This design was run with modified .lib files in place of the original ASAP7 PDK's. Gate delays, capacitances and power were changed (see the excerpt below), so these are not the results of the original ASAP7. The PDK's .lef, .gds and wire RC files are unchanged.

==> src/rtl/essential_bit_scheduler_if.sv <==
// Operand-in / beat-out handshake bundle for the essential-bit scheduler.
// master: operand fetch + shift-add lane side; slave: the scheduler itself.
interface essential_bit_scheduler_if #(
  parameter int W    = 16,
  parameter int IDXW = $clog2(W)
);
  logic            in_valid;
  logic            in_ready;
  logic [W-1:0]    in_mask;
  logic            in_sign;
  logic            out_valid;
  logic            out_ready;
  logic [IDXW-1:0] out_idx;
  logic            out_sign;
  logic            out_last;
  logic            out_zero;
  logic            out_trunc;

  modport master (
    output in_valid, in_mask, in_sign, out_ready,
    input  in_ready, out_valid, out_idx, out_sign, out_last, out_zero, out_trunc
  );

  modport slave (
    input  in_valid, in_mask, in_sign, out_ready,
    output in_ready, out_valid, out_idx, out_sign, out_last, out_zero, out_trunc
  );
endinterface

==> src/rtl/essential_bit_scheduler.sv <==
// Essential-bit scheduler: walks the set bits of an operand mask MSB first,
// emitting one leading-one index per beat to the bit-serial shift-add lane.
// A term budget caps the beats per operand; an all-zero mask gives one dummy beat.
// The next operand may be loaded in the last-beat cycle, so there is no bubble.
module essential_bit_scheduler #(
  parameter int W         = 16,
  parameter int IDXW      = $clog2(W),
  parameter int MAX_TERMS = 16
) (
  input  logic                       clk,
  input  logic                       reset,
  essential_bit_scheduler_if.slave   bus,
  output logic                       busy
);

  localparam int CW = $clog2(MAX_TERMS + 1);

  typedef enum logic {IDLE, RUN} state_t;

  state_t          state;
  logic [W-1:0]    residual;
  logic [W-1:0]    lead;
  logic [W-1:0]    residual_clr;
  logic [CW-1:0]   count;
  logic            sign_q;
  logic [IDXW-1:0] lz;
  logic            run;
  logic            at_budget;
  logic            last;
  logic            fire;
  logic            accept;

  // Leading-one encoder: the highest set bit wins because it is visited last.
  always_comb begin
    lz   = '0;
    lead = '0;
    for (int i = 0; i < W; i++) begin
      if (residual[i]) begin
        lz      = IDXW'(W - 1 - i);
        lead    = '0;
        lead[i] = 1'b1;
      end
    end
  end

  assign residual_clr = residual & ~lead;
  assign run          = (state == RUN) && !reset;
  assign at_budget    = (count == CW'(MAX_TERMS - 1));
  assign last         = (residual == '0) || (residual_clr == '0) || at_budget;

  assign bus.out_valid = run;
  assign bus.out_idx   = run ? lz : '0;
  assign bus.out_sign  = run && sign_q;
  assign bus.out_last  = run && last;
  assign bus.out_zero  = run && (residual == '0);
  assign bus.out_trunc = run && at_budget && (residual_clr != '0);

  // The last beat being taken frees the scheduler in the same cycle.
  assign bus.in_ready = !reset &&
                        ((state == IDLE) || ((state == RUN) && last && bus.out_ready));

  assign fire   = run && bus.out_ready;
  assign accept = bus.in_valid && bus.in_ready;
  assign busy   = (state == RUN);

  // Operand load, per-beat residual clearing and term counting.
  always_ff @(posedge clk) begin
    if (reset) begin
      state    <= IDLE;
      residual <= '0;
      count    <= '0;
      sign_q   <= 1'b0;
    end else begin
      case (state)
        IDLE: begin
          if (accept) begin
            residual <= bus.in_mask;
            sign_q   <= bus.in_sign;
            count    <= '0;
            state    <= RUN;
          end
        end
        RUN: begin
          if (fire) begin
            if (last) begin
              if (accept) begin
                residual <= bus.in_mask;
                sign_q   <= bus.in_sign;
                count    <= '0;
              end else begin
                residual <= '0;
                count    <= '0;
                state    <= IDLE;
              end
            end else begin
              residual <= residual_clr;
              count    <= count + 1'b1;
            end
          end
        end
        default: state <= IDLE;
      endcase
    end
  end

endmodule

==> src/flat_wrapper.sv <==
// flat-port wrapper written by rule: the top's interface ports become plain ports
module essential_bit_scheduler_flat 
#(
  parameter int W         = 16,
  parameter int IDXW      = $clog2(W),
  parameter int MAX_TERMS = 16
)
  (clk, reset, busy, bus_in_valid, bus_in_mask, bus_in_sign, bus_out_ready, bus_in_ready, bus_out_valid, bus_out_idx, bus_out_sign, bus_out_last, bus_out_zero, bus_out_trunc);
  essential_bit_scheduler_if #(.W(W), .IDXW(IDXW)) bus_i ();
  input  logic clk;
  input  logic reset;
  output logic busy;
  input wire logic [$bits(bus_i.in_valid)-1:0] bus_in_valid;
  input wire logic [$bits(bus_i.in_mask)-1:0] bus_in_mask;
  input wire logic [$bits(bus_i.in_sign)-1:0] bus_in_sign;
  input wire logic [$bits(bus_i.out_ready)-1:0] bus_out_ready;
  output wire logic [$bits(bus_i.in_ready)-1:0] bus_in_ready;
  output wire logic [$bits(bus_i.out_valid)-1:0] bus_out_valid;
  output wire logic [$bits(bus_i.out_idx)-1:0] bus_out_idx;
  output wire logic [$bits(bus_i.out_sign)-1:0] bus_out_sign;
  output wire logic [$bits(bus_i.out_last)-1:0] bus_out_last;
  output wire logic [$bits(bus_i.out_zero)-1:0] bus_out_zero;
  output wire logic [$bits(bus_i.out_trunc)-1:0] bus_out_trunc;
  assign bus_i.in_valid = bus_in_valid;
  assign bus_i.in_mask = bus_in_mask;
  assign bus_i.in_sign = bus_in_sign;
  assign bus_i.out_ready = bus_out_ready;
  assign bus_in_ready = bus_i.in_ready;
  assign bus_out_valid = bus_i.out_valid;
  assign bus_out_idx = bus_i.out_idx;
  assign bus_out_sign = bus_i.out_sign;
  assign bus_out_last = bus_i.out_last;
  assign bus_out_zero = bus_i.out_zero;
  assign bus_out_trunc = bus_i.out_trunc;
  essential_bit_scheduler #(.W(W), .IDXW(IDXW), .MAX_TERMS(MAX_TERMS)) u_core (.clk(clk), .reset(reset), .bus(bus_i), .busy(busy));
endmodule
==> config.mk <==
export PLATFORM = asap7
export DESIGN_NAME = essential_bit_scheduler_flat
export DESIGN_NICKNAME = d
export VERILOG_FILES = /design/src/rtl/essential_bit_scheduler_if.sv /design/src/rtl/essential_bit_scheduler.sv /design/src/flat_wrapper.sv
export SDC_FILE = /design/constraint.sdc
export NUM_CORES = 1
export LEC_CHECK = 0
export ABC_AREA = 1
export CAP_MARGIN = 10
export CORE_AREA = 1 1 14.2 10.5
export CORNER = WC
export DETAILED_ROUTE_END_ITERATION = 7
export DIE_AREA = 0 0 15.2 11.5
export DONT_BUFFER_PORTS = 1
export PLACE_DENSITY = 0.43
export SLEW_MARGIN = 20
export SYNTH_ARGS = -nofsm -noshare
export SYNTH_HDL_FRONTEND = slang
export SYNTH_SLANG_ARGS = --single-unit
export WC_NLDM_LIB_FILES = /design/modified/asap7sc7p5t_AO_RVT_SS_nldm_211120.lib /design/modified/asap7sc7p5t_INVBUF_RVT_SS_nldm_220122.lib /design/modified/asap7sc7p5t_OA_RVT_SS_nldm_211120.lib /design/modified/asap7sc7p5t_SIMPLE_RVT_SS_nldm_211120.lib /design/modified/asap7sc7p5t_SEQ_RVT_SS_nldm_220123.lib
==> constraint.sdc <==
# times in ps, capacitances in fF
create_clock -name clk -period 970 [get_ports clk]
set_input_delay 0 -clock clk [delete_from_list [all_inputs] [get_ports clk]]
set_output_delay 0 -clock clk [all_outputs]
set_load 5 [all_outputs]
==> asap7_excerpts/config.mk <==
# Some lines of asap7/config.mk
# The design's config.mk overrides what is set with ?=.
export DONT_USE_CELLS          = *x1p*_ASAP7* *xp*_ASAP7*
export DONT_USE_CELLS          += SDF* ICG*
export MIN_ROUTING_LAYER       ?= M2
export MIN_CLK_ROUTING_LAYER   ?= M4
export MAX_ROUTING_LAYER       ?= M7
==> asap7_excerpts/tech.lef <==
# Some lines of asap7/lef/asap7_tech_1x_201209.lef
LAYER M2
  TYPE ROUTING ;
  DIRECTION HORIZONTAL ;
  WIDTH 0.018 ;
  PITCH 0.045 0.036 ;
END M2
LAYER M3
  TYPE ROUTING ;
  DIRECTION VERTICAL ;
  PITCH 0.036 ;
  WIDTH 0.018 ;
END M3
LAYER M4
  TYPE ROUTING ;
  DIRECTION HORIZONTAL ;
  PITCH 0.048 ;
  WIDTH 0.024 ;
END M4
LAYER M5
  TYPE ROUTING ;
  DIRECTION VERTICAL ;
  PITCH 0.048 ;
  WIDTH 0.024 ;
END M5
LAYER M6
  TYPE ROUTING ;
  DIRECTION HORIZONTAL ;
  PITCH 0.064 ;
  WIDTH 0.032 ;
END M6
LAYER M7
  TYPE ROUTING ;
  DIRECTION VERTICAL ;
  PITCH 0.064 ;
  WIDTH 0.032 ;
  TYPE ROUTING ;
  DIRECTION VERTICAL ;
END M7
# Some lines of asap7/lef/asap7sc7p5t_28_R_1x_220121a.lef
SITE asap7sc7p5t
  CLASS CORE ;
  SIZE 0.054 BY 0.270 ;
END asap7sc7p5t
==> asap7_excerpts/setRC.tcl <==
# Some lines of asap7/setRC.tcl
# kohm/um and fF/um, for estimates until the routed wires are extracted.
set_layer_rc -layer M2 -resistance 4.62311E-02 -capacitance 1.84542E-01
set_layer_rc -layer M3 -resistance 3.63251E-02 -capacitance 1.53955E-01
set_layer_rc -layer M4 -resistance 2.03083E-02 -capacitance 1.89434E-01
set_layer_rc -layer M5 -resistance 1.93005E-02 -capacitance 1.71593E-01
set_layer_rc -layer M6 -resistance 1.18619E-02 -capacitance 1.76146E-01
set_layer_rc -layer M7 -resistance 1.25311E-02 -capacitance 1.47030E-01
set_wire_rc -signal -resistance 3.23151E-02 -capacitance 1.73323E-01
set_wire_rc -clock -resistance 5.13971E-02 -capacitance 1.44549E-01
==> asap7_excerpts/modified/cells.lib <==
/* modified .lib (not the original values) */
/* An excerpt, not the whole library; the values are the modified ones that the flow read. Cells:
   for some kinds of gate, the type with the most instances after synthesis of run 1. It also covers
   part of the worst setup path after layout of run 1. Some of that path's arcs have their delay
   table, with only the index points near the path's slews and loads. Of an arc's conditions, only
   those that set its delay on the path are kept. The other tables are samples, cut to their first
   index points. Units and nominal conditions, the same in each file, are given once. Other cells,
   attributes and tables are omitted. */
/* /design/modified/asap7sc7p5t_AO_RVT_SS_nldm_211120.lib (modified) */
library (asap7sc7p5t_AO_RVT_SS_nldm_211120) {
  delay_model : table_lookup;
  capacitive_load_unit (1,ff);
  leakage_power_unit : "1pW";
  time_unit : "1ps";
  voltage_unit : "1V";
  nom_voltage : 0.63;
  lu_table_template (delay_template_7x7_x1) {
    variable_1 : input_net_transition;
    variable_2 : total_output_net_capacitance;
  }
  power_lut_template (power_template_7x7_x1) {
    variable_1 : input_transition_time;
    variable_2 : total_output_net_capacitance;
  }
  cell (AOI21x1_ASAP7_75t_R) {
    area : 0.11664;
    leakage_power () {
      value : 1953.47;
    }
    pin (Y) {
      direction : output;
      function : "(!A1 * !B) + (!A2 * !B)";
      timing () {
        related_pin : "B";
        timing_sense : negative_unate;
        timing_type : combinational;
        when : "(A1 * !A2)";
        cell_rise (delay_template_7x7_x1) {
          index_1 ("10, 20");
          index_2 ("5.76, 11.52");
          values ( \
            "31.7912, 55.4556", \
            "33.7324, 57.3778" \
          );
        }
      }
      internal_power () {
        related_pin : "B";
        when : "(!A1 * !A2)";
        rise_power (power_template_7x7_x1) {
          index_1 ("5, 10, 20");
          index_2 ("0.36, 0.72, 1.44");
          values ( \
            "0.27088, 0.274197, 0.277424", \
            "0.266212, 0.267971, 0.272537", \
            "0.260824, 0.262556, 0.264573" \
          );
        }
      }
    }
    pin (A1) {
      direction : input;
      capacitance : 1.38976;
    }
    pin (A2) {
      direction : input;
      capacitance : 1.19523;
    }
    pin (B) {
      direction : input;
      capacitance : 1.43957;
    }
  }
}
/* /design/modified/asap7sc7p5t_INVBUF_RVT_SS_nldm_220122.lib (modified) */
library (asap7sc7p5t_INVBUF_RVT_SS_nldm_211120) {
  lu_table_template (delay_template_7x7_x1) {
    variable_1 : input_net_transition;
    variable_2 : total_output_net_capacitance;
  }
  cell (BUFx2_ASAP7_75t_R) {
    area : 0.0729;
    pin (Y) {
      direction : output;
      function : "A";
      timing () {
        related_pin : "A";
        timing_sense : positive_unate;
        timing_type : combinational;
        cell_rise (delay_template_7x7_x1) {
          index_1 ("5, 10, 20, 40");
          index_2 ("1.44, 2.88");
          values ( \
            "20.2579, 24.655", \
            "21.8325, 26.2492", \
            "24.8145, 29.1914", \
            "30.4627, 34.8566" \
          );
        }
      }
    }
    pin (A) {
      direction : input;
      capacitance : 0.53689;
    }
  }
  cell (BUFx6f_ASAP7_75t_R) {
    area : 0.1458;
    leakage_power () {
      value : 4130.13;
    }
    pin (Y) {
      direction : output;
      function : "A";
    }
    pin (A) {
      direction : input;
      capacitance : 1.18639;
    }
  }
  cell (INVx1_ASAP7_75t_R) {
    area : 0.04374;
    leakage_power () {
      value : 431.366;
    }
    pin (Y) {
      direction : output;
      function : "!A";
      timing () {
        related_pin : "A";
        timing_sense : negative_unate;
        timing_type : combinational;
        cell_fall (delay_template_7x7_x1) {
          index_1 ("20, 40");
          index_2 ("5.76, 11.52, 23.04");
          values ( \
            "31.3398, 54.1503, 99.6521", \
            "37.6155, 60.3752, 105.782" \
          );
        }
      }
    }
    pin (A) {
      direction : input;
      capacitance : 0.758183;
    }
  }
}
/* /design/modified/asap7sc7p5t_OA_RVT_SS_nldm_211120.lib (modified) */
library (asap7sc7p5t_OA_RVT_SS_nldm_211120) {
  lu_table_template (delay_template_7x7_x1) {
    variable_1 : input_net_transition;
    variable_2 : total_output_net_capacitance;
  }
  cell (OA21x2_ASAP7_75t_R) {
    area : 0.10206;
    leakage_power () {
      value : 2395.85;
    }
    pin (Y) {
      direction : output;
      function : "(A1 * B) + (A2 * B)";
      timing () {
        related_pin : "A1";
        timing_sense : positive_unate;
        timing_type : combinational;
        cell_rise (delay_template_7x7_x1) {
          index_1 ("5, 10");
          index_2 ("1.44, 2.88, 5.76");
          values ( \
            "21.7421, 25.9196, 33.2112", \
            "22.8444, 27.0278, 34.3217" \
          );
        }
      }
    }
    pin (A1) {
      direction : input;
      capacitance : 0.661776;
    }
    pin (A2) {
      direction : input;
      capacitance : 0.700372;
    }
    pin (B) {
      direction : input;
      capacitance : 0.685774;
    }
  }
}
/* /design/modified/asap7sc7p5t_SIMPLE_RVT_SS_nldm_211120.lib (modified) */
library (asap7sc7p5t_SIMPLE_RVT_SS_nldm_211120) {
  lu_table_template (delay_template_7x7_x1) {
    variable_1 : input_net_transition;
    variable_2 : total_output_net_capacitance;
  }
  power_lut_template (power_template_7x7_x1) {
    variable_1 : input_transition_time;
    variable_2 : total_output_net_capacitance;
  }
  cell (AND2x2_ASAP7_75t_R) {
    area : 0.08748;
    pin (Y) {
      direction : output;
      function : "(A * B)";
      timing () {
        related_pin : "B";
        timing_sense : positive_unate;
        timing_type : combinational;
        cell_rise (delay_template_7x7_x1) {
          index_1 ("40, 80, 160");
          index_2 ("2.88, 5.76");
          values ( \
            "40.3181, 49.3119", \
            "48.7607, 57.9271", \
            "60.3729, 69.3837" \
          );
        }
      }
    }
    pin (A) {
      direction : input;
      capacitance : 0.57727;
    }
    pin (B) {
      direction : input;
      capacitance : 0.632601;
    }
  }
  cell (AND4x1_ASAP7_75t_R) {
    area : 0.10206;
    leakage_power () {
      value : 1106.72;
    }
    pin (Y) {
      direction : output;
      function : "(A * B * C * D)";
    }
    pin (A) {
      direction : input;
      capacitance : 0.713449;
    }
    pin (B) {
      direction : input;
      capacitance : 0.659114;
    }
    pin (C) {
      direction : input;
      capacitance : 0.654429;
    }
    pin (D) {
      direction : input;
      capacitance : 0.67916;
    }
  }
  cell (MAJx2_ASAP7_75t_R) {
    area : 0.13122;
    leakage_power () {
      value : 2098.71;
    }
    pin (Y) {
      direction : output;
      function : "(A * B) + (A * C) + (B * C)";
      timing () {
        related_pin : "A";
        timing_sense : positive_unate;
        timing_type : combinational;
        cell_rise (delay_template_7x7_x1) {
          index_1 ("5, 10, 20");
          index_2 ("1.44, 2.88, 5.76");
          values ( \
            "23.1483, 27.4476, 34.8928", \
            "24.2618, 28.5492, 36.0035", \
            "26.5957, 30.8737, 38.3138" \
          );
        }
      }
    }
    pin (A) {
      direction : input;
      capacitance : 0.644821;
    }
    pin (B) {
      direction : input;
      capacitance : 1.21363;
    }
    pin (C) {
      direction : input;
      capacitance : 1.02384;
    }
  }
  cell (NAND2x1_ASAP7_75t_R) {
    area : 0.08748;
    leakage_power () {
      value : 928.109;
    }
    pin (Y) {
      direction : output;
      function : "(!A) + (!B)";
      timing () {
        related_pin : "B";
        timing_sense : negative_unate;
        timing_type : combinational;
        cell_fall (delay_template_7x7_x1) {
          index_1 ("80, 160, 320");
          index_2 ("0.72, 1.44, 2.88");
          values ( \
            "14.2114, 18.5654, 25.4749", \
            "17.8749, 23.96, 33.4493", \
            "21.8295, 30.1255, 43.3183" \
          );
        }
      }
      internal_power () {
        related_pin : "B";
        rise_power (power_template_7x7_x1) {
          index_1 ("5, 10");
          index_2 ("0.72, 1.44");
          values ( \
            "0.162576, 0.167661", \
            "0.155899, 0.162266" \
          );
        }
      }
    }
    pin (A) {
      direction : input;
      capacitance : 1.08213;
    }
    pin (B) {
      direction : input;
      capacitance : 1.0816;
    }
  }
  cell (NOR2x1_ASAP7_75t_R) {
    area : 0.08748;
    leakage_power () {
      value : 1190.23;
    }
    pin (Y) {
      direction : output;
      function : "(!A * !B)";
    }
    pin (A) {
      direction : input;
      capacitance : 1.10944;
    }
    pin (B) {
      direction : input;
      capacitance : 1.12767;
    }
  }
  cell (NOR2x2_ASAP7_75t_R) {
    area : 0.1458;
    pin (Y) {
      direction : output;
      function : "(!A * !B)";
      timing () {
        related_pin : "A";
        timing_sense : negative_unate;
        timing_type : combinational;
        cell_rise (delay_template_7x7_x1) {
          index_1 ("20, 40, 80");
          index_2 ("5.76, 11.52");
          values ( \
            "27.0676, 42.5188", \
            "31.4168, 46.8538", \
            "38.2714, 55.47" \
          );
        }
      }
    }
    pin (A) {
      direction : input;
      capacitance : 2.13595;
    }
    pin (B) {
      direction : input;
      capacitance : 2.27412;
    }
  }
  cell (OR3x1_ASAP7_75t_R) {
    area : 0.08748;
    leakage_power () {
      value : 889.288;
    }
    pin (Y) {
      direction : output;
      function : "(A) + (B) + (C)";
      timing () {
        related_pin : "A";
        timing_sense : positive_unate;
        timing_type : combinational;
        cell_rise (delay_template_7x7_x1) {
          index_1 ("5, 10, 20");
          index_2 ("0.72, 1.44, 2.88");
          values ( \
            "10.2029, 12.7877, 17.7406", \
            "11.1279, 13.7254, 18.7016", \
            "12.9725, 15.5562, 20.4759" \
          );
        }
      }
    }
    pin (A) {
      direction : input;
      capacitance : 0.686474;
    }
    pin (B) {
      direction : input;
      capacitance : 0.638629;
    }
    pin (C) {
      direction : input;
      capacitance : 0.63928;
    }
  }
}
/* /design/modified/asap7sc7p5t_SEQ_RVT_SS_nldm_220123.lib (modified) */
library (asap7sc7p5t_SEQ_RVT_SS_nldm_220123) {
  lu_table_template (delay_template_7x7) {
    variable_1 : input_net_transition;
    variable_2 : total_output_net_capacitance;
  }
  power_lut_template (passive_power_template_7x1) {
    variable_1 : input_transition_time;
  }
  cell (DFFHQNx1_ASAP7_75t_R) {
    area : 0.2916;
    leakage_power () {
      value : 3368.62;
    }
    pin (QN) {
      direction : output;
      function : "IQN";
      timing () {
        related_pin : "CLK";
        timing_sense : non_unate;
        timing_type : rising_edge;
        cell_fall (delay_template_7x7) {
          index_1 ("20, 40, 80");
          index_2 ("2.88, 5.76");
          values ( \
            "82.3539, 98.7392", \
            "88.2283, 104.616", \
            "97.3658, 113.752" \
          );
        }
      }
    }
    pin (CLK) {
      direction : input;
      capacitance : 0.580629;
      internal_power () {
        when : "(!D * !QN)";
        fall_power (passive_power_template_7x1) {
          index_1 ("5, 10");
          values ( \
            "0.424224, 0.422247" \
          );
        }
      }
    }
    pin (D) {
      direction : input;
      capacitance : 0.682144;
    }
    ff (IQN,IQNN) {
      clocked_on : "CLK";
      next_state : "!D";
    }
  }
}
Results with the modified .lib:
Word-level counts from Yosys, hierarchy flattened. Index checks and enable logic that the tools add are counted. W data, S select, Z words.

$add $sub $neg: 1. Equal/unequal tests: 4. Muxes and demuxes: 50. Bitwise operators: 3. Reduce and logical (&&, ||, !) cells: 20.

Operators with widths (number): $mux W16 (19); $mux W4 (17); $logic_not A16 Y1 (2); $pmux W16 S2 (1); $and A16 B16 Y16 (1); $not A16 Y16 (1); $reduce_bool A16 Y1 (1); $mux W5 (3); $logic_and A1 B1 Y1 (11); $pmux W5 S2 (1); $mux W1 (7); $add A5 B1 Y5 const B (1); $eq A5 B4 Y1 const B (1); $ne A2 B2 Y1 const B (2); $pmux W1 S2 (2); $reduce_and A2 Y1 (2); $logic_or A1 B1 Y1 (3); $ne A2 B1 Y1 const B (1); $logic_not A1 Y1 (1); $not A1 Y1 (1).

Bits in registers: 23. Bits of input ports: 21. Output and inout port bits: 11. Word-level logic and storage cells: 82.

Longest topological paths before layout. Gate-level depths: netlist of run 1.

Depth after elaboration: 30. Gate-level depth with buffers: 16. Mapped depth without buffers: 15.

Worst setup path before layout of run 1. OpenSTA, ideal clock, no wires.

Kind: register to register. Start point: reg u_core.residual[14]. End point: reg u_core.residual[5]. Library setup time: 22.7 ps. Arrival time: 430.0 ps. Data required time: 947.3 ps. Slack: 517.3 ps. Cell stages (with the launch flop): 15. Path through: DFFHQNx1 NAND2x2 OR3x2 NOR2x2 AOI21x1 OR2x2 NOR2x1 AOI21x1 AOI21x1 NAND2x2 NAND2x2 BUFx12f OA21x2 NAND2x2 INVx3.

Word-level cells in the longest chain between the ends: 16. Elaborated cells on any way between the ends: 19. Those cells by class: 1 x eq/ne; 6 x mux; 2 x bitwise; 10 x reduce/logical.

Ends and longest elaborated chain: start, declared (line essential_bit_scheduler.sv:21) `logic [W-1:0] residual;`; start signal, assigned (line essential_bit_scheduler.sv:77) `residual <= bus.in_mask;`; start signal, assigned (line essential_bit_scheduler.sv:87) `residual <= bus.in_mask;`; start signal, assigned (line essential_bit_scheduler.sv:96) `residual <= residual_clr;`; $mux W16 (2 in series) (line essential_bit_scheduler.sv:38) `if (residual[i]) begin`; $not A16 Y16 (line essential_bit_scheduler.sv:46) `assign residual_clr = residual & ~lead;`; $and A16 B16 Y16 (line essential_bit_scheduler.sv:46); $logic_not A16 Y1 (line essential_bit_scheduler.sv:49) `assign last = (residual == '0) || (residual_clr == '0) || at_budget;`; $logic_or A1 B1 Y1 * (2 in series) (line essential_bit_scheduler.sv:49); $logic_and A1 B1 Y1 * (2 in series) (line essential_bit_scheduler.sv:60) `((state == IDLE) || ((state == RUN) && last && bus.out_ready));`; $logic_or A1 B1 Y1 * (line essential_bit_scheduler.sv:60); $logic_and A1 B1 Y1 * (line essential_bit_scheduler.sv:59) `assign bus.in_ready = !reset &&`; named net bus_in_ready (line flat_wrapper.sv:17) `output wire logic [$bits(bus_i.in_ready)-1:0] bus_in_ready;`; $logic_and A1 B1 Y1 * (line essential_bit_scheduler.sv:63) `assign accept = bus.in_valid && bus.in_ready;`; $mux W16 (line essential_bit_scheduler.sv:86) `if (accept) begin`; $mux W16 (line essential_bit_scheduler.sv:85) `if (last) begin`; $mux W16 (line essential_bit_scheduler.sv:84) `if (fire) begin`; $pmux W16 S2 (line essential_bit_scheduler.sv:74) `case (state)`.

The timed path passes the listed nets; every way through them passes the cells marked *. The select of a mux whose other input is x is not followed. A chain may end at the register's enable or synchronous reset.

Worst setup path after layout of run 1.
Start point: reg u_core.state, in the netlist u_core.busy. End point: reg u_core.residual[6].

Elaborated cells on any way between the ends: 15. Those cells by class: 2 x eq/ne; 4 x mux; 1 x bitwise; 8 x reduce/logical.

RTL lines: start, declared (line essential_bit_scheduler.sv:20) `state_t state;`; start signal, assigned (line essential_bit_scheduler.sv:69) `state <= IDLE;`; start signal, assigned (line essential_bit_scheduler.sv:80) `state <= RUN;`; start signal, assigned (line essential_bit_scheduler.sv:93) `state <= IDLE;`; $logic_and A1 B1 Y1 (line essential_bit_scheduler.sv:47) `assign run = (state == RUN) && !reset;`; named net bus_out_valid (line flat_wrapper.sv:18) `output wire logic [$bits(bus_i.out_valid)-1:0] bus_out_valid;`; $logic_and A1 B1 Y1 (line essential_bit_scheduler.sv:62) `assign fire = run && bus.out_ready;`; $ne A2 B2 Y1 (no source line); $reduce_and A2 Y1 (no source line).

The timed path passes the listed nets, and every way through them passes these cells. The select of a mux whose other input is x is not followed.

Cells and area after synthesis of run 1, for the excerpt's cell types.
Instances and area: NAND2x1 (number 46, area of all instances 4.024 µm²); INVx1 (number 45, area of all instances 1.968 µm²); DFFHQNx1 (number 23, area of all instances 6.707 µm²); AOI21x1 (number 19, area of all instances 2.216 µm²); OA21x2 (number 17, area of all instances 1.735 µm²); OR3x1 (number 10, area of all instances 0.875 µm²); NOR2x1 (number 8, area of all instances 0.700 µm²); NOR2x2 (number 5, area of all instances 0.729 µm²); AND4x1 (number 3, area of all instances 0.306 µm²); BUFx6f (number 2, area of all instances 0.292 µm²); BUFx2 (number 2, area of all instances 0.146 µm²); MAJx2 (number 1, area of all instances 0.131 µm²); AND2x2 (number 1, area of all instances 0.087 µm²); other types (16) (number 66, area of all instances 7.684 µm²); all cells (number 248, area of all instances 27.600 µm²).

Worst setup path after layout of run 1, arc by arc. Extracted parasitics: loads include the wires, and delays are computed at the effective capacitance, not at the whole load.

Kind: register to register. Clock arrival at the launching flip-flop: 67.4 ps.

Arcs: DFFHQNx1 (timing arc CLK to QN, edges rise to fall, wire delay to the input 0.0 ps, input slew 38.4 ps, load 3.65 fF, cell delay 92.1 ps, arrival at the output 159.5 ps); NOR2x2 (timing arc A to Y, edges fall to rise, wire delay to the input 0.2 ps, input slew 54.7 ps, load 10.98 fF, cell delay 46.0 ps, arrival at the output 205.8 ps); AND2x2 (timing arc B to Y, edges rise to rise, wire delay to the input 0.4 ps, input slew 78.8 ps, load 3.50 fF, cell delay 50.4 ps, arrival at the output 256.6 ps); INVx1 (timing arc A to Y, edges rise to fall, wire delay to the input 0.2 ps, input slew 31.4 ps, load 17.70 fF, cell delay 80.2 ps, arrival at the output 337.0 ps); AO21x1 (timing arc A1 to Y, edges fall to fall, wire delay to the input 0.4 ps, input slew 158.6 ps, load 1.54 fF, cell delay 43.0 ps, arrival at the output 380.5 ps); AOI21x1 (timing arc B to Y, edges fall to rise, wire delay to the input 0.1 ps, input slew 17.5 ps, load 9.96 fF, cell delay 50.1 ps, arrival at the output 430.6 ps); NAND2x2 (timing arc B to Y, edges rise to fall, wire delay to the input 0.5 ps, input slew 107.6 ps, load 19.72 fF, cell delay 50.7 ps, arrival at the output 481.8 ps); INVx1 (timing arc A to Y, edges fall to rise, wire delay to the input 3.8 ps, input slew 76.9 ps, load 10.05 fF, cell delay 78.3 ps, arrival at the output 563.9 ps); NAND2x1 (timing arc B to Y, edges rise to fall, wire delay to the input 1.1 ps, input slew 130.3 ps, load 0.60 fF, cell delay 15.6 ps, arrival at the output 580.6 ps); BUFx2 (timing arc A to Y, edges fall to fall, wire delay to the input 0.0 ps, input slew 20.0 ps, load 1.49 fF, cell delay 27.4 ps, arrival at the output 608.1 ps); AOI21x1 (timing arc A1 to Y, edges fall to rise, wire delay to the input 0.1 ps, input slew 12.6 ps, load 0.70 fF, cell delay 10.5 ps, arrival at the output 618.7 ps); BUFx2 (timing arc A to Y, edges rise to rise, wire delay to the input 0.1 ps, input slew 25.4 ps, load 0.74 fF, cell delay 24.2 ps, arrival at the output 642.9 ps); BUFx2 (timing arc A to Y, edges rise to rise, wire delay to the input 0.1 ps, input slew 10.0 ps, load 0.75 fF, cell delay 19.7 ps, arrival at the output 662.7 ps).

Arrival time: 662.8 ps. Data required time: 1025.3 ps. Slack: 362.5 ps.

Results with the modified .lib:
==> metrics.csv, run 1 <==
stage,metric,value,unit
clock_tree,cts_tree,done,
hold_path,hold_class,in -> reg,
hold_path,worstHoldStart,bus_in_mask[2],
power_and_ir_drop,leakage,356,nW
critical_path,r2r-end,u_core.residual[6],
synthesis,synthDistinctLibCells,29,
timing,fin_tns_setup,0,ps
clock_tree,cts_num_sinks,23,
synthesis,synth_compound_area_share,31.2,%
final_layout,drive_gt1_share,36.1,%
synthesis,synth_comb_area_leader,simple AND/OR/NAND/NOR gates,
timing,slew_violations,0,
synthesis,syn-num-nets,269,
clock_tree,numCtsBuffers,3,
hold_path,worstHoldPathCells,7,
hold_path,min_to,u_core.residual[2],
global_routing,grt_pass1_vias,2183,
synthesis,synth-simple-area-share,33.4,%
synthesis,syn_area,27.6,um^2
clock_tree,cts-root-buf,BUFx4,
clock_tree,cts_hold_buf,64,
timing,slew_headroom,31.1,%
run,maxCapViolCount,0,
die,die_area,175,um^2
global_routing,grt_pass1_wl,1080,um
global_routing,grt.total_usage,4.87,%
die,io_pins,32,
clock_tree,cts_max_level,1,
timing,rsz0062_at_grt,false,
timing,max_freq,1.65,GHz
synthesis,synth-xor-area-share,0,%
critical_path,cp.arrival,663,ps
detailed_routing,ant_nets,0,
die,die_w,15.2,um
clock_tree,cts_setup_buffers,0,
critical_path,path_class,reg -> reg,
detailed_routing,dr_total_vias,2303,
placed_design,place_area,28.8,um^2
critical_path,required,1025,ps
critical_path,r2r_start,u_core.busy,
synthesis,synth_fa_ha_area_share,0.475,%
synthesis,avgSynthCellArea,0.111,um^2
die,die_h,11.5,um
global_routing,grt_overflow,0,
placed_design,dp_hpwl,536,um
synthesis,synthCells,248,
timing,tightestPinTransition,221,ps
final_layout,final_area,33.9,um^2
timing,setup_viol,0,
synthesis,yosys.area.top_type_share,24.3,%
die,initial_utilization,22.9,%
detailed_routing,first_iter_violations,29,
detailed_routing,wl,691,um
final_layout,area_growth,22.7,%
power_and_ir_drop,powerDensity,2890,nW/um^2
final_layout,num-nets-final,332,
timing,post-route-period-util,62.6,%
die,core,120,um^2
timing,hold_viol,0,
critical_path,rr_worst_depth,12,
status,outcome,completed,
timing,fin_crit,607,ps
clock_tree,clkTransAtPathRegs,39,ps
die,row_count,34,
detailed_routing,drt-wirelength-per-cell,1.83,um
detailed_routing,drt_first_pass_iters,3,
synthesis,ys_top_cells_by_area,"DFFHQNx1, NAND2x1, AOI21x1",
critical_path,startpoint_type,flip-flop,
detailed_routing,vias_per_cell,6.09,
timing,fin_skew,4.77,ps
critical_path,crit_fanout,14,
clock_tree,cts_resized,0,
placed_design,port_buffers,0,
synthesis,synth-warning-count,1,
placed_design,gp_congestion,0.530,
synthesis,yosysSeqAreaShare,24.3,%
critical_path,endpoint_kind,flip-flop,
synthesis,yosysTopAreaCell,DFFHQNx1,
final_layout,fillers,620,
clock_tree,ctsLongestPathBuffers,2,
final_layout,diodes,0,
global_routing,grt_max_degree,19,
critical_path,rrSetupSlack,363,ps
detailed_routing,drc,0,
synthesis,ys_ff_latch,23,
clock_tree,clock_latency,68,ps
power_and_ir_drop,peakVddDrop,0.763,mV
-- worst max-delay path, cell delays in order (launching register included) --
cell	delay, ps
DFFHQNx1	92
NOR2x2	46
AND2x2	50
INVx1	80
AO21x1	43
AOI21x1	50
NAND2x2	51
INVx1	78
NAND2x1	16
BUFx2	27
AOI21x1	10
BUFx2	24
BUFx2	20
-- synth_stat cells, drive strengths merged --
master,count
AND2,1
AND3,1
AND4,3
AO21,18
AOI21,19
AOI211,3
AOI22,7
BUF,6
DFFHQN,23
INV,48
MAJ,1
NAND2,53
NAND3,4
NOR2,13
OA21,17
OA211,3
OAI21,10
OR2,5
OR3,11
OR4,2
-- per-layer routing --
metal / routed length, um / global-route usage [%]
M7: 0 / 0
M6: 0 / 0
M5: 15 / 0.913
M4: 60 / 2.09
M3: 252 / 7.25
M2: 363 / 13.9
-- final cells by class --
type	instances	area (um^2)	area share, %
clock buffers	4	0.408	1.21
inverters	48	2.16	6.37
multi-input cells	171	17.9	53.0
flip-flops and latches	23	6.71	19.8
well taps	68	1.98	5.85
repair buffers	64	4.67	13.8
-- registers in the layout, summed over array words and instances (netlist names) --
| name | flops |
|---|---|
| u_core.busy | 1 |
| u_core.count | 5 |
| u_core.sign_q | 1 |
| u_core.residual | 16 |
-- cell usage in the layout, fill, tap and decap left out, drive strengths merged --
| master | synthesis | final |
|---|---|---|
| BUF | 6 | 68 |
| NAND2 | 53 | 53 |
| INV | 48 | 48 |
| DFFHQN | 23 | 23 |
| AOI21 | 19 | 19 |
| AO21 | 18 | 18 |
| OA21 | 17 | 17 |
| NOR2 | 13 | 13 |
| OR3 | 11 | 11 |
| OAI21 | 10 | 10 |
| AOI22 | 7 | 7 |
| OR2 | 5 | 5 |
| NAND3 | 4 | 4 |
| OA211 | 3 | 3 |
| AND4 | 3 | 3 |
| AOI211 | 3 | 3 |
| OR4 | 2 | 2 |
| MAJ | 1 | 1 |
| AND2 | 1 | 1 |
| AND3 | 1 | 1 |
-- worst max path at each step --
stage	startpoint	depth (start not counted)	end
after global placement	u_core.busy	10	u_core.count[3]
after CTS	u_core.busy	12	u_core.residual[9]
after global routing	u_core.busy	12	u_core.residual[6]
final	u_core.busy	12	u_core.residual[6]
after floorplan	u_core.residual[14]	14	u_core.residual[5]
after detailed placement	u_core.busy	10	u_core.count[3]
-- power by group --
part | internal [W] | total [W] | leakage, nW | switching [W]
Sequential | 0.0000235 | 0.0000267 | 65.3 | 0.00000310
Combinational | 0.0000227 | 0.0000537 | 286 | 0.0000307
Clock | 0.00000896 | 0.0000177 | 4.82 | 0.00000869
-- stage by stage --
stage,hold WS (ps),utilization [%],worst slack [ps],instances,total power (W)
after CTS,2.60,28.1,362,378,0.0000983
final,4.05,28.1,363,378,0.0000980
after floorplan,6.36,-,517,248,0.0000717
after global routing,3.92,28.1,339,378,0.000101
after detailed placement,-4.11,23.9,410,310,0.0000742
after global placement,-4.15,23.9,421,310,0.0000743
-- kinds of logic after synthesis --
kind of cell | count (synthesis)
compound gates | 77
fa+ha+maj | 1
buf+inv | 54
flops | 23
simple gates | 93
(Power assumes the default switching activity.)
==> run 2: changes to the inputs <==
Clock period 970 ps to 620 ps, I/O delays scaled along.
Results with the modified .lib:
==> run 2 against run 1 <==
Against the previous run:
- cell area is 0.22% higher
- combinational power is 56% higher
- routed wire length is 3.0% lower
- register-to-register slack worse by 320 ps
- clock power is 56% higher
- die area stayed put
- cell count is 0.26% higher
- critical path type unchanged
- critical endpoint unchanged
- largest cell class unchanged
==> metrics.csv, run 2 (synthesis gave the netlist of run 1 again) <==
stage,metric,value,unit,change
status,outcome,completed,,
power_and_ir_drop,peakVddDrop,1.26,mV,+65%
timing,fin_tns_setup,0,ps,unchanged
clock_tree,cts_num_sinks,23,,unchanged
final_layout,area_growth,23.0,%,
final_layout,fillers,610,,-1.6%
final_layout,seq_area,6.71,um^2,unchanged
clock_tree,ctsLongestPathBuffers,2,,unchanged
timing,max_freq,1.73,GHz,+5.3%
detailed_routing,wl_m2,336,um,-7.4%
detailed_routing,drt-wirelength-per-cell,1.77,um,-3.3%
hold_path,worstHoldStart,bus_in_mask[3],,
timing,slew_headroom,47.5,%,+16 points
critical_path,crit_fanout,14,,unchanged
die,row_count,34,,unchanged
placed_design,dp_hpwl,529,um,-1.3%
placed_design,port_buffers,0,,unchanged
final_layout,largest-register,u_core.residual,,
detailed_routing,vias_per_cell,5.87,,-3.7%
timing,post-route-period-util,93.1,%,+30 points
clock_tree,clock_latency,68,ps,about the same
timing,slew_violations,0,,unchanged
die,initial_utilization,22.9,%,unchanged
final_layout,final_common_cell,BUFx2,,
global_routing,grt_pass1_wl,1040,um,-3.0%
die,core,120,um^2,unchanged
critical_path,path_class,reg -> reg,,
die,die_w,15.2,um,unchanged
clock_tree,numCtsBuffers,3,,unchanged
global_routing,grt.total_usage,4.73,%,-0.13 points
final_layout,top_regs,"u_core.residual: 16 flops, u_core.count: 5 flops",,
clock_tree,cts_resized,0,,unchanged
die,io_pins,32,,unchanged
detailed_routing,drt_first_pass_iters,3,,unchanged
critical_path,cp.arrival,630,ps,-33 ps
die,die_area,175,um^2,unchanged
final_layout,layout_common_cells,"BUFx2, NAND2x1, INVx1",,
critical_path,rrSetupSlack,43,ps,-320 ps
hold_path,hold_class,in -> reg,,
global_routing,grt_max_degree,19,,unchanged
critical_path,r2r-end,u_core.residual[6],,
clock_tree,cts_tree,done,,
timing,rsz0062_at_grt,false,,
final_layout,largest_register_ffs,16,,unchanged
timing,setup_viol,0,,unchanged
detailed_routing,wl,670,um,-3.0%
final_layout,utilization,28.2,%,+0.061 points
detailed_routing,ant_nets,0,,unchanged
critical_path,rr_worst_depth,15,,+3
clock_tree,cts_max_level,1,,unchanged
clock_tree,cts-root-buf,BUFx4,,
timing,fin_skew,4.88,ps,+0.110 ps
final_layout,num-nets-final,333,,+0.30%
detailed_routing,drc,0,,unchanged
clock_tree,clkTransAtPathRegs,39,ps,about the same
timing,fin_crit,577,ps,-30.4 ps
timing,tightestPinTransition,168,ps,-52.5 ps
global_routing,grt_overflow,0,,unchanged
timing,hold_viol,0,,unchanged
power_and_ir_drop,powerDensity,4500,nW/um^2,+56%
critical_path,endpoint_kind,flip-flop,,
final_layout,diodes,0,,unchanged
placed_design,dp.cells,311,,+0.32%
hold_path,worstHoldPathCells,7,,unchanged
power_and_ir_drop,leakage,357,nW,+0.27%
critical_path,startpoint_type,flip-flop,,
global_routing,grt_pass1_vias,2130,,-2.4%
die,die_h,11.5,um,unchanged
critical_path,r2r_start,u_core.residual[14],,
run,maxCapViolCount,0,,unchanged
hold_path,min_to,u_core.residual[3],,
placed_design,gp_congestion,0.536,,+1.3%
final_layout,finalNonFillerCells,379,,+0.26%
detailed_routing,wl_m4,71,um,+18%
detailed_routing,wl_m3,249,um,-1.2%
detailed_routing,dr_total_vias,2223,,-3.5%
detailed_routing,first_iter_violations,61,,+110%
final_layout,multi_input_area,17.9,um^2,unchanged
final_layout,drive_gt1_share,36.3,%,+0.21 points
critical_path,required,673,ps,-352 ps
-- run 2: final cells by class --
type | instances | area share, %
Sequential cell | 23 | 19.8
Tap cell | 68 | 5.84
Clock buffer | 4 | 1.20
Inverter | 48 | 6.36
Timing Repair Buffer | 65 | 14.0
Multi-Input combinational cell | 171 | 52.9
-- run 2: worst max-delay path, stage by stage, from the launching register on --
cell	delay, ps
DFFHQNx1	107
NAND2x2	30
OR3x2	43
NOR2x2	19
AOI21x1	14
OR2x2	22
NOR2x1	17
AOI21x1	19
AOI21x1	53
NAND2x2	52
INVx1	79
NAND2x1	16
BUFx2	28
AOI21x1	10
BUFx2	24
BUFx2	20
-- run 2: worst max path at each step --
stage                                endpoint           startpoint
after global routing       u_core.residual[6]  u_core.residual[14]
final                      u_core.residual[6]  u_core.residual[14]
after detailed placement  u_core.residual[15]  u_core.residual[14]
after floorplan            u_core.residual[5]  u_core.residual[14]
after CTS                  u_core.residual[9]  u_core.residual[14]
after global placement        u_core.count[3]  u_core.residual[11]
-- run 2: stage by stage --
step                      hold WS [ps]  power, W  area (um^2)  setup slack, ps
after global routing              3.00  0.000158         33.9             20.6
final                             3.33  0.000153         33.9             42.9
after detailed placement         -3.92  0.000116         28.9             98.5
after floorplan                   6.36  0.000112         27.6              167
after global placement           -3.98  0.000116         28.9             99.5
after CTS                         1.90  0.000154         33.9             44.9
-- run 2: layer usage --
metal / vias up / part of all wire, % / global-route usage (%)
M7: - / 0 / 0
M4: 15 / 11 / 2.71
M6: 0 / 0 / 0
M1: 932 / - / -
M2: 1182 / 50 / 12.8
M3: 94 / 37 / 7.34
M5: 0 / 1.9 / 0.632
-- run 2: power breakdown --
part	total, W	switching [W]	internal, W	leakage [nW]
Combinational	0.0000836	0.0000478	0.0000355	287
Clock	0.0000276	0.0000136	0.0000140	4.82
Sequential	0.0000417	0.00000479	0.0000368	65.3
-- run 2: what timing repair did --
item,4_1_cts,5_1_grt
setup buffers,0,0
hold endpoints to repair,23,0
hold buffers,64,0
==> run 3: changes to the inputs <==
Settings changed: CTS_BUF_LIST set to BUFx8_ASAP7_75t_R.
Results with the modified .lib:
==> run 3 against run 2 <==
Against the previous run:
- combinational power is 2% lower
- non-clock buffer count is 14 lower
- sequential power hardly changed
- sequential cell count stayed put
- critical path type unchanged
- critical endpoint is now u_core.residual[13]
- largest power group unchanged
- highest routed layer unchanged
==> metrics.csv, run 3 (synthesis gave the netlist of run 1 again) <==
stage,metric,value,unit,change
status,outcome,completed,,
detailed_routing,first_iter_violations,52,,-15%
die,die_area,175,um^2,unchanged
detailed_routing,drt-wirelength-per-cell,1.81,um,+2.4%
detailed_routing,vias_per_cell,5.94,,+1.2%
critical_path,crit_slowest_cell,DFFHQNx1,,
timing,tightestPinTransition,168,ps,+0.368 ps
critical_path,worstSetupEndpoint,u_core.residual[13],,
final_layout,multi_input_area,17.9,um^2,unchanged
timing,slew_headroom,47.4,%,-0.11 points
final_layout,seq_area,6.71,um^2,unchanged
detailed_routing,dr_total_vias,2167,,-2.5%
critical_path,rrSetupSlack,65,ps,+22 ps
final_layout,layout_common_cells,"BUFx2, INVx1, NAND2x1",,
placed_design,dp_hpwl,529,um,unchanged
clock_tree,cts_setup_buffers,0,,unchanged
critical_path,rr_worst_depth,15,,unchanged
critical_path,required,675,ps,+2 ps
final_layout,area_growth,19.9,%,
critical_path,crit_fanout,14,,unchanged
detailed_routing,wl,661,um,-1.3%
timing,slew_violations,0,,unchanged
clock_tree,cts_num_sinks,23,,unchanged
critical_path,cpPeakStageDelay,102,ps,-5 ps
global_routing,grt.total_usage,4.69,%,-0.044 points
detailed_routing,ant_nets,0,,unchanged
clock_tree,ctsLongestPathBuffers,2,,unchanged
final_layout,final_common_cell,BUFx2,,
critical_path,crit_family,simple AND/OR/NAND/NOR gates,,
critical_path,path_class,reg -> reg,,
timing,fin_tns_setup,0,ps,unchanged
critical_path,crit_buf_inv,3,,-1
final_layout,fillers,610,,unchanged
critical_path,endpoint_kind,flip-flop,,
hold_path,hold_class,in -> reg,,
timing,fin_skew,2.53,ps,-2.34 ps
critical_path,startpoint,u_core.residual[14],,
critical_path,r2r_start,u_core.residual[14],,
clock_tree,cts-root-buf,BUFx8,,
placed_design,gp_congestion,0.536,,unchanged
global_routing,grt_overflow,0,,unchanged
timing,setup_viol,0,,unchanged
global_routing,grt_pass1_wl,1030,um,-1.1%
global_routing,grt_pass1_vias,2087,,-2.0%
final_layout,largest_register_ffs,16,,unchanged
clock_tree,cts_tree,done,,
detailed_routing,wl_m3,243,um,-2.4%
placed_design,dp.cells,311,,unchanged
run,maxCapViolCount,0,,unchanged
final_layout,diodes,0,,unchanged
placed_design,port_buffers,0,,unchanged
final_layout,num-nets-final,319,,-4.2%
clock_tree,cts_max_level,1,,unchanged
final_layout,top_regs,"u_core.residual: 16 flops, u_core.count: 5 flops",,
final_layout,drive_gt1_share,33.0,%,-3.3 points
die,row_count,34,,unchanged
critical_path,cp_num_cells,15,,unchanged
timing,rsz0062_at_grt,false,,
die,die_w,15.2,um,unchanged
die,core,120,um^2,unchanged
detailed_routing,drt_first_pass_iters,3,,unchanged
detailed_routing,drc,0,,unchanged
final_layout,finalNonFillerCells,365,,-3.7%
final_layout,largest-register,u_core.residual,,
critical_path,r2r-end,u_core.residual[13],,
power_and_ir_drop,powerDensity,4770,nW/um^2,+5.8%
global_routing,grt_max_degree,19,,unchanged
die,io_pins,32,,unchanged
detailed_routing,wl_m2,331,um,-1.5%
die,die_h,11.5,um,unchanged
power_and_ir_drop,leakage,348,nW,-2.5%
timing,post-route-period-util,89.5,%,-3.6 points
timing,hold_viol,0,,unchanged
detailed_routing,wl_m4,72,um,+1.4%
clock_tree,numCtsBuffers,3,,unchanged
timing,max_freq,1.80,GHz,+4.0%
critical_path,crit_chain,NAND2x2 > NOR2x2 > NAND2x2 > NAND2x1 > NAND3x1 > OR2x2 > NOR2x1 > AOI21x1 > AOI21x1 > NAND2x2 > INVx1 > NAND2x1 > BUFx2 > AOI21x1 > BUFx2,,
clock_tree,clock_latency,56,ps,-12 ps
power_and_ir_drop,peakVddDrop,1.43,mV,+14%
critical_path,cp.arrival,610,ps,-20 ps
critical_path,startpoint_type,flip-flop,,
die,initial_utilization,22.9,%,unchanged
timing,fin_crit,555,ps,-22.2 ps
clock_tree,clkTransAtPathRegs,24,ps,-15 ps
## run 3: worst min path at each step
stage | from | slack (ps) | cells past startpoint | endpoint
2_1_floorplan | bus_in_mask[14] | 6 | 2 | u_core.residual[14]
3_3_place_gp | reset | -4 | 1 | u_core.residual[9]
3_5_place_dp | reset | -4 | 1 | u_core.residual[9]
4_1_cts | bus_in_mask[0] | 0.2 | 6 | u_core.residual[0]
5_1_grt | bus_in_sign | 0.5 | 3 | u_core.sign_q
6_report | bus_in_mask[0] | 1 | 6 | u_core.residual[0]
## run 3: stage by stage
stage | power, W | worst slack [ps] | hold slack, ps | utilization [%] | cell area (um^2)
after CTS | 0.000159 | 67.0 | 0.233 | 27.5 | 33.1
after global routing | 0.000163 | 42.8 | 0.540 | 27.5 | 33.1
final | 0.000158 | 65.1 | 1.13 | 27.5 | 33.1
after global placement | 0.000116 | 99.5 | -3.98 | 24.0 | 28.9
after floorplan | 0.000112 | 167 | 6.36 | - | 27.6
after detailed placement | 0.000116 | 98.5 | -3.92 | 24.0 | 28.9
## run 3: worst register-to-register path, delay by kind of cell (launching register included)
family                 cells  stage delay [ps]
AOI/OAI and AO/OA          3               75
buffers and inverters      3              129
DFF                        1              102
and+or+nand+nor            9              248
## run 3: routing by layer
metal	track usage (%)	vias up	share of wire, %
M1	-	904	-
M7	0	-	0
M5	0.702	0	2.0
M4	2.75	15	11
M6	0	0	0
M3	7.15	90	37
M2	12.7	1158	50
## run 3: cell type report
| class | instances | area share, % |
|---|---|---|
| Multi-Input combinational cell | 171 | 54.3 |
| Clock inverter | 1 | 0.132 |
| Timing Repair Buffer | 51 | 11.2 |
| Sequential cell | 23 | 20.3 |
| Tap cell | 68 | 5.99 |
| Inverter | 48 | 6.52 |
| Clock buffer | 3 | 1.59 |
## run 3: repair_timing
action	CTS	global route
gates resized for setup	0	0
hold endpoints to repair	23	0
hold buffers	50	0
## run 3: where the power goes
group / leakage (nW) / internal (W) / switching [W]
logic: 275 / 0.0000338 / 0.0000475
clock network: 7.44 / 0.0000201 / 0.0000140
registers: 65.3 / 0.0000371 / 0.00000478
total: 348 / 0.0000910 / 0.0000663
